$ cat config.mk
export PLATFORM = asap7
export DESIGN_NAME = mem_access_unit
export DESIGN_NICKNAME = d
export VERILOG_FILES = /design/src/rtl/mem_access_unit.sv
export SDC_FILE = /design/constraint.sdc
export NUM_CORES = 1
export LEC_CHECK = 0
export ABC_AREA = 1
export BUFFER_PORTS_ARGS = -buffer_cell BUFx2_ASAP7_75t_R
export CAP_MARGIN = 40
export CORE_AREA = 1.5 1.5 14.7 14.9
export CORNER = BC
export DETAILED_ROUTE_END_ITERATION = 10
export DIE_AREA = 0 0 16.2 16.4
export PLACE_DENSITY_LB_ADDON = 0.1
export SETUP_SLACK_MARGIN = 30.0
export SLEW_MARGIN = 20
export SYNTH_ARGS = -nofsm -noshare
export SYNTH_HDL_FRONTEND = slang
export SYNTH_SLANG_ARGS = --single-unit
$ cat constraint.sdc
# times in ps, capacitances in fF
create_clock -name clk -period 210 [get_ports clk]
set_clock_uncertainty 5 [all_clocks]
set_input_delay 10.5 -clock clk [delete_from_list [all_inputs] [get_ports clk]]
set_output_delay 10.5 -clock clk [all_outputs]
set_load 1 [all_outputs]
$ cat src/rtl/mem_access_unit.sv
// MEM-stage data-memory access unit: req/ack bus master with byte/half/word
// alignment, byte enables, load extension and upstream stall generation.
module mem_access_unit #(
  parameter int TIMEOUT = 16
) (
  input  logic        clk,
  input  logic        rst,
  input  logic        MemRead_in,
  input  logic        MemWrite_in,
  input  logic [1:0]  Size_in,
  input  logic        Unsigned_in,
  input  logic [31:0] ALUData_in,
  input  logic [31:0] StoreData_in,
  input  logic        RegWrite_in,
  input  logic        MemtoReg_in,
  input  logic [4:0]  WBregister_in,
  input  logic        mem_ack,
  input  logic [31:0] mem_rdata,
  output logic        RegWrite_out,
  output logic        MemtoReg_out,
  output logic [31:0] MemData_out,
  output logic [31:0] ALUData_out,
  output logic [4:0]  WBregister_out,
  output logic        stall,
  output logic        mem_req,
  output logic        mem_we,
  output logic [31:0] mem_addr,
  output logic [31:0] mem_wdata,
  output logic [3:0]  mem_be,
  output logic        misalign,
  output logic        bus_err
);

  localparam int CW = $clog2(TIMEOUT + 1);

  typedef enum logic [1:0] {IDLE, BUSY, DONE} state_t;

  state_t          state_q, state_d;
  logic            req_q, req_d;
  logic            we_q, we_d;
  logic [31:0]     addr_q, addr_d;
  logic [31:0]     wdata_q, wdata_d;
  logic [3:0]      be_q, be_d;
  logic [31:0]     rdata_q, rdata_d;
  logic [CW-1:0]   cnt_q, cnt_d;
  logic            err_q, err_d;

  logic [1:0]  a;
  logic        is_mem;
  logic        aligned;
  logic        access;
  logic [3:0]  be_c;
  logic [31:0] wdata_c;
  logic [7:0]  byte_c;
  logic [15:0] half_c;

  assign a       = ALUData_in[1:0];
  assign is_mem  = MemRead_in | MemWrite_in;

  always_comb begin
    aligned = 1'b1;
    be_c    = 4'b1111;
    wdata_c = StoreData_in;
    unique case (Size_in)
      2'b00: begin
        be_c    = 4'b0001 << a;
        wdata_c = {4{StoreData_in[7:0]}};
      end
      2'b01: begin
        aligned = ~a[0];
        be_c    = a[1] ? 4'b1100 : 4'b0011;
        wdata_c = {2{StoreData_in[15:0]}};
      end
      default: aligned = (a == 2'b00);
    endcase
  end

  assign access   = is_mem & aligned;
  assign misalign = (state_q == IDLE) & is_mem & ~aligned;

  // Load extraction works on the latched word; EX/MEM is frozen by stall.
  always_comb begin
    byte_c = rdata_q[7:0];
    unique case (a)
      2'b00: byte_c = rdata_q[7:0];
      2'b01: byte_c = rdata_q[15:8];
      2'b10: byte_c = rdata_q[23:16];
      2'b11: byte_c = rdata_q[31:24];
    endcase
    half_c = a[1] ? rdata_q[31:16] : rdata_q[15:0];
    unique case (Size_in)
      2'b00:   MemData_out = {{24{byte_c[7] & ~Unsigned_in}}, byte_c};
      2'b01:   MemData_out = {{16{half_c[15] & ~Unsigned_in}}, half_c};
      default: MemData_out = rdata_q;
    endcase
  end

  always_comb begin
    state_d      = state_q;
    req_d        = req_q;
    we_d         = we_q;
    addr_d       = addr_q;
    wdata_d      = wdata_q;
    be_d         = be_q;
    rdata_d      = rdata_q;
    cnt_d        = cnt_q;
    err_d        = err_q;
    stall        = 1'b0;
    RegWrite_out = 1'b0;
    bus_err      = 1'b0;
    unique case (state_q)
      IDLE: begin
        if (access) begin
          stall   = 1'b1;
          req_d   = 1'b1;
          we_d    = MemWrite_in;
          addr_d  = {ALUData_in[31:2], 2'b00};
          wdata_d = wdata_c;
          be_d    = be_c;
          cnt_d   = '0;
          state_d = BUSY;
        end else begin
          RegWrite_out = RegWrite_in & ~misalign;
        end
      end
      BUSY: begin
        stall = 1'b1;
        cnt_d = cnt_q + CW'(1);
        if (mem_ack) begin
          if (!we_q) rdata_d = mem_rdata;
          req_d   = 1'b0;
          state_d = DONE;
        end else if (cnt_q == CW'(TIMEOUT - 1)) begin
          req_d   = 1'b0;
          err_d   = 1'b1;
          state_d = DONE;
        end
      end
      DONE: begin
        RegWrite_out = RegWrite_in & ~err_q;
        bus_err      = err_q;
        err_d        = 1'b0;
        state_d      = IDLE;
      end
      default: state_d = IDLE;
    endcase
  end

  always_ff @(posedge clk) begin
    if (rst) begin
      state_q <= IDLE;
      req_q   <= 1'b0;
      we_q    <= 1'b0;
      addr_q  <= '0;
      wdata_q <= '0;
      be_q    <= '0;
      rdata_q <= '0;
      cnt_q   <= '0;
      err_q   <= 1'b0;
    end else begin
      state_q <= state_d;
      req_q   <= req_d;
      we_q    <= we_d;
      addr_q  <= addr_d;
      wdata_q <= wdata_d;
      be_q    <= be_d;
      rdata_q <= rdata_d;
      cnt_q   <= cnt_d;
      err_q   <= err_d;
    end
  end

  assign MemtoReg_out   = MemtoReg_in;
  assign ALUData_out    = ALUData_in;
  assign WBregister_out = WBregister_in;
  assign mem_req        = req_q;
  assign mem_we         = we_q;
  assign mem_addr       = addr_q;
  assign mem_wdata      = wdata_q;
  assign mem_be         = be_q;

endmodule

==> run_results.csv, run 1 <==
group,metric,value,unit
critical_path,start_kind,"flip-flop",
power_and_ir_drop,power_density,17200,nW/µm²
clocking,numCtsBuffers,9,
flow_run,drv_cap,0,
detailed_routing,first_pass_iters,4,
critical_path,cp_max_fo,8,
power_and_ir_drop,peakVddDrop,5590,µV
synthesis,synth_warnings,1,
detailed_routing,drc,0,
clocking,insertion_delay,51,ps
detailed_routing,post_drt_wl_per_cell,2.01,µm
clocking,path_clk_slew,23,ps
critical_path,crit_path_end_kind,"primary output",
floorplan,fp.coreArea,174,µm²
timing,rsz0062_at_grt,"true",
synthesis,yosys.cell_types.count,28,
synthesis,synth_ff_type,"DFFHQNx1",
outcome,violations,"negative setup slack",
finish,design_area,131,µm²
detailed_routing,avgViaCountPerCell,6.32,
floorplan,die_y,16.4,µm
global_route,grt_pass1_wl,3800,µm
global_route,grt_pass1_vias,7798,
synthesis,synth_cells,708,
clocking,cts_num_sinks,108,
timing,worstMarginPinSlew,61.3,ps
place,post_dp_cell_area,103,µm²
detailed_routing,vias,8259,
clocking,clockRootBuffer,"BUFx4",
timing,setup_viol,24,
outcome,outcome,"finished with violations",
timing,fin_crit,221,ps
floorplan,ioPinCount,255,
timing,period_share,105,%
power_and_ir_drop,p_leak,81.9,nW
critical_path,critPathKind,"flip-flop to primary output",
timing,max-slew-margin-rel,80.8,%
floorplan,num_rows,49,
place,hpwl,1740,µm
hold_path,min_from,"rst",
global_route,top_usage_layer,"M3",
global_route,grt_max_degree,79,
critical_path,worstPathArrival,206,ps
critical_path,r2r_start,"state_q[1]",
synthesis,synth_area_per_cell,0.122,µm²
detailed_routing,routed_wl,2620,µm
critical_path,ff2ff_setup_slack,31,ps
detailed_routing,drt-initial-drc-count,202,
finish,nets,1315,
timing,holdWs,2.09,ps
hold_path,worstHoldPathType,"input pin to flip-flop",
place,gp_congestion,0.552,
global_route,gr-usage-m3,22.7,%
floorplan,start_util,49.4,%
place,port_buffers,240,
synthesis,synth_seq_cells,108,
critical_path,worst_ep_required_time,195,ps
finish,syn2layout_area_growth,52.2,%
detailed_routing,postRouteAntennaNets,0,
global_route,m4_usage,3.68,%
synthesis,syn_area,86.2,µm²
timing,fin_ws,-11.4,ps
clocking,clk_path_buf_depth,2,
finish,n_antenna_cell,0,
timing,fmax,4.52,GHz
floorplan,die_area,266,µm²
synthesis,ys_seq_area_share,36.5,%
floorplan,die_x,16.2,µm
clocking,htree_num_levels,3,
global_route,grt_usage,11.0,%
global_route,use_m2,22.2,%
finish,drive_above_1_share,56.2,%
global_route,overflow,0,
synthesis,async_flop_share,0,%
timing,report.final.slew_viol_count,0,
timing,report.final.hold_viol_count,0,
clocking,cts_tree,"done",
critical_path,worstSetupStartpoint,"rdata_q[23]",
-- report_power, final --
group | leakage, nW | switching, mW | internal (mW)
Clock | 2.29 | 0.271 | 0.312
Combinational | 62.1 | 0.348 | 0.390
Sequential | 17.5 | 0.0559 | 0.874
-- repair_timing --
item / CTS / global route
cloned: 1 / 5
endpoints found under the hold margin: 103 / 54
setup buffers: 23 / 16
setup endpoints to repair: 42 / 124
pin swaps: 18 / 11
hold buffers: 206 / 53
resized for setup: 55 / 24
-- area by class of cell --
cell class | count | area (µm²)
timing repair buffer | 567 | 45.6
multi-input combinational | 407 | 43.5
fill | 823 | 43.1
sequential | 108 | 31.5
inverter | 108 | 4.97
tap | 98 | 2.86
clock buffer | 14 | 2.38
clock inverter | 2 | 0.190
timing repair inverter | 1 | 0.0875
tie | 2 | 0.0875
-- cells by family after synthesis --
group | Yosys count | share of synthesized area, %
compound gates | 265 | 35.0
buf+inv | 192 | 13.3
simple gates | 142 | 15.1
flops | 108 | 36.5
other cells | 1 | 0.0507
-- cells in the final DEF, fill, tap and decap left out, types with 6 or more instances in the layout --
| master | count |
|---|---|
| AND2x2 | 21 |
| OA21x2 | 9 |
| BUFx4 | 9 |
| AO22x1 | 9 |
| AND3x1 | 11 |
| INVx1 | 96 |
| OA211x2 | 33 |
| OAI21x1 | 91 |
| INVx2 | 10 |
| BUFx12f | 6 |
| BUFx2 | 468 |
| BUFx3 | 78 |
| NOR2x1 | 20 |
| AOI21x1 | 78 |
| NAND2x1 | 69 |
| BUFx6f | 12 |
| AO21x1 | 36 |
| DFFHQNx1 | 108 |
| OR2x2 | 8 |
-- state kept, by name, indices dropped and copies added (netlist names) --
signal / cells
cnt_q: 5
err_q: 1
mem_addr: 30
mem_be: 4
mem_req: 1
mem_wdata: 32
mem_we: 1
rdata_q: 32
state_q: 2
-- worst paths after layout --
path         cells past startpoint         endpoint
max                              8  MemData_out[11]
min                              4    mem_wdata[24]
min reg2reg                      1     mem_addr[18]
max reg2reg                      7     mem_wdata[2]
-- synth_stat cells, types with 4 or more instances --
| cell | count | share of area, % |
|---|---|---|
| OA21x2 | 9 | 1.1 |
| AOI22x1 | 4 | 0.68 |
| BUFx6f | 4 | 0.68 |
| DFFHQNx1 | 108 | 37 |
| OA211x2 | 33 | 4.5 |
| OR2x2 | 8 | 0.81 |
| INVx1 | 105 | 5.3 |
| AND2x2 | 21 | 2.1 |
| BUFx2 | 64 | 5.4 |
| AOI21x1 | 78 | 11 |
| AO21x1 | 36 | 3.7 |
| OAI21x1 | 91 | 12 |
| AND3x1 | 11 | 1.1 |
| NOR2x1 | 22 | 2.2 |
| AO22x1 | 9 | 1.4 |
| NAND2x1 | 70 | 7.1 |
| BUFx3 | 14 | 1.4 |
-- routing by layer --
metal | up-vias | share of wire, % | wire, µm
M5 | 0 | 6.2 | 163
M7 | - | 0 | 0
M2 | 4280 | 34 | 885
M6 | 0 | 0 | 0
M4 | 151 | 10 | 273
M3 | 572 | 50 | 1300
M1 | 3256 | - | -
-- stage by stage --
step                util [%]  TNS, ps  instances  setup WS (ps)  power, mW
floorplan                  -        0        709           31.8       1.32
global route            75.3     -436       1307          -19.5       2.31
global placement        59.0        0        987           26.4       1.49
finish                  75.3     -226       1307          -11.4       2.25
detailed placement      59.0        0        987           24.8       1.49
CTS                     70.9     -252       1233          -12.0       2.17
-- critical path: stages, from the launching register on --
cell and delay (ps):
DFFHQNx1 45, INVx2 7, OA21x2 18, NOR2x1 11, NAND2x2 10, BUFx6f 14, NAND3x2 19, NAND2x1 11
BUFx3 15
No activity file was read; power rests on OpenSTA's default activity.
==> run 2: changes to the inputs <==
--- a/config.mk
+++ b/config.mk
@@ -13,7 +13,7 @@
 export DETAILED_ROUTE_END_ITERATION = 10
 export DIE_AREA = 0 0 16.2 16.4
 export PLACE_DENSITY_LB_ADDON = 0.1
-export SETUP_SLACK_MARGIN = 30.0
+export SETUP_SLACK_MARGIN = 20.0
 export SLEW_MARGIN = 20
 export SYNTH_ARGS = -nofsm -noshare
 export SYNTH_HDL_FRONTEND = slang
==> run 2 against run 1 <==
Net effect:
- the flow still finishes with violations (negative setup slack)
- routed wire length shrank 4.7%
- first-iteration DRC count shrank 13%
- setup slack lost 0.99 ps
- via count shrank 2.0%
- die area is the same
- sequential share of layout area grew 0.57 points
- total power shrank 2.0%
- non-clock buffer count shrank 17
- critical path depth shrank 1
- core utilization shrank 1.7 points
- count of clock-buffer cells in the layout is the same
- combinational power shrank 6.1%
- critical endpoint is now MemData_out[28]
- largest power group unchanged
==> run_results.csv, run 2 (synthesis gave the netlist of run 1 again) <==
group,metric,value,unit
outcome,outcome,"finished with violations",
outcome,violations,"negative setup slack",
global_route,gr-usage-m3,21.9,%
power_and_ir_drop,power_density,17200,nW/µm²
hold_path,hold_path_end,"mem_wdata[24]",
timing,setup_tns,-218,ps
clocking,clockRootBuffer,"BUFx4",
global_route,use_m2,22.3,%
finish,syn2layout_area_growth,48.7,%
detailed_routing,postRouteAntennaNets,0,
global_route,grt_usage,10.7,%
floorplan,die_area,266,µm²
critical_path,crit_chain,"NOR2x2 -> AO21x1 -> AND2x2 -> AOI21x1 -> BUFx6f -> OAI21x1 -> BUFx3",
hold_path,worstHoldPathType,"input pin to flip-flop",
critical_path,ff2ff_setup_slack,26,ps
critical_path,critPathKind,"flip-flop to primary output",
finish,final_common_cell,"BUFx2",
global_route,top_usage_layer,"M2",
power_and_ir_drop,pwr-share-comb,31.4,%
critical_path,worstPathArrival,207,ps
timing,setup_viol,24,
global_route,overflow,0,
timing,period_share,106,%
floorplan,die_x,16.2,µm
critical_path,cp_max_fo,8,
finish,mostFrequentLayoutCells,"BUFx2 (469), DFFHQNx1 (108), INVx1 (96), OAI21x1 (91), AOI21x1 (78)",
critical_path,r2r-end,"mem_addr[15]",
floorplan,die_y,16.4,µm
critical_path,worst_ep_required_time,195,ps
timing,rsz0062_at_grt,"true",
detailed_routing,drc,0,
finish,fin_cells,1289,
critical_path,r2r_start,"state_q[1]",
power_and_ir_drop,p_leak,77.9,nW
critical_path,start_kind,"flip-flop",
clocking,path_clk_slew,23,ps
floorplan,fp.coreArea,174,µm²
clocking,cts_tree,"done",
timing,worstMarginPinSlew,62.9,ps
clocking,htree_num_levels,3,
detailed_routing,avgViaCountPerCell,6.28,
hold_path,min_from,"rst",
critical_path,cpPeakStageDelay,48,ps
critical_path,path_delay_family,"flip-flops",
finish,drive_above_1_share,55.4,%
timing,fin_ws,-12.4,ps
power_and_ir_drop,p_switching,661,µW
floorplan,ioPinCount,255,
timing,fin_crit,222,ps
place,port_buffers,240,
finish,n_antenna_cell,0,
place,hpwl,1740,µm
timing,max-slew-margin-rel,80.3,%
power_and_ir_drop,p_int,1.54,mW
clocking,numCtsBuffers,9,
clocking,cts_num_sinks,108,
critical_path,crit_path_end_kind,"primary output",
critical_path,r2r_cells,7,
clocking,clk_path_buf_depth,2,
place,dp_cells,987,
critical_path,cp_slowest_cell,"DFFHQNx1",
detailed_routing,vias,8092,
floorplan,num_rows,49,
detailed_routing,post_drt_wl_per_cell,1.94,µm
global_route,m4_usage,3.43,%
global_route,grt_pass1_vias,7702,
flow_run,drv_cap,0,
global_route,grt_pass1_wl,3730,µm
timing,report.final.hold_viol_count,0,
global_route,grt_max_degree,79,
critical_path,worst-path-buf-inv,2,
detailed_routing,routed_wl,2500,µm
finish,nets,1297,
place,gp_congestion,0.552,
power_and_ir_drop,peakVddDrop,5470,µV
power_and_ir_drop,switching_share,30.0,%
hold_path,hold_depth,4,
power_and_ir_drop,clockPowerShare,26.4,%
detailed_routing,first_pass_iters,4,
power_and_ir_drop,sequentialPowerShare,42.2,%
timing,report.final.slew_viol_count,0,
clocking,insertion_delay,51,ps
finish,final_util,73.5,%
timing,fmax,4.50,GHz
detailed_routing,drt-initial-drc-count,176,
floorplan,start_util,49.4,%
[run 2: final cells by class]
type,count,area [µm²]
Sequential cell,108,31.5
Timing Repair Buffer,550,42.8
Multi-Input combinational cell,407,43.4
Clock inverter,2,0.190
Tie cell,2,0.0875
Fill cell,847,46.2
Clock buffer,14,2.38
Tap cell,98,2.86
Inverter,108,4.94
[run 2: timing repair]
item,CTS,global route
hold buffers,205,53
gates cloned,1,1
resized for setup,46,13
setup buffers,15,11
pin swaps,4,8
setup endpoints to repair,30,90
endpoints found under the hold margin,103,50
[run 2: per-layer routing]
layer,up-vias,wire [µm]
M6,2,0
M2,4196,871
M7,-,4
M5,2,151
M4,144,265
M1,3220,-
M3,528,1210
[run 2: worst min-delay path: cells and delay by family]
| family | cells | cell delay (ps) |
|---|---|---|
| AO/OA/AOI/OAI | 1 | 9 |
| buffers and inverters | 3 | 48 |
[run 2: worst max path at each step]
stage                 endpoint  cells past startpoint         from  slack, ps
2_1_floorplan     mem_addr[21]                      6   state_q[0]         32
5_1_grt        MemData_out[28]                      8  rdata_q[23]        -20
4_1_cts        MemData_out[20]                      8  rdata_q[23]        -12
3_5_place_dp    MemData_out[8]                      9   Size_in[1]         25
6_report       MemData_out[28]                      7  rdata_q[15]        -12
3_3_place_gp    MemData_out[8]                      9   Size_in[1]         26
[run 2: stage by stage]
step / instance area, µm² / setup slack [ps] / power (mW) / hold slack, ps
after global placement: 103 / 26.4 / 1.49 / 16.0
final: 128 / -12.4 / 2.21 / 0.964
after global routing: 128 / -20.4 / 2.26 / -0.112
after floorplan: 86.2 / 31.8 / 1.32 / 8.26
after detailed placement: 103 / 24.8 / 1.49 / 16.0
after CTS: 123 / -12.0 / 2.16 / -16.0
[run 2: power groups by stage]
| stage | logic (mW) | registers, mW | clock network (mW) |
|---|---|---|---|
| after floorplan | 0.367 | 0.955 | 0 |
| after global placement | 0.527 | 0.960 | 0 |
| after detailed placement | 0.532 | 0.961 | 0 |
| after CTS | 0.646 | 0.930 | 0.587 |
| after global routing | 0.725 | 0.935 | 0.605 |
| final | 0.693 | 0.930 | 0.582 |
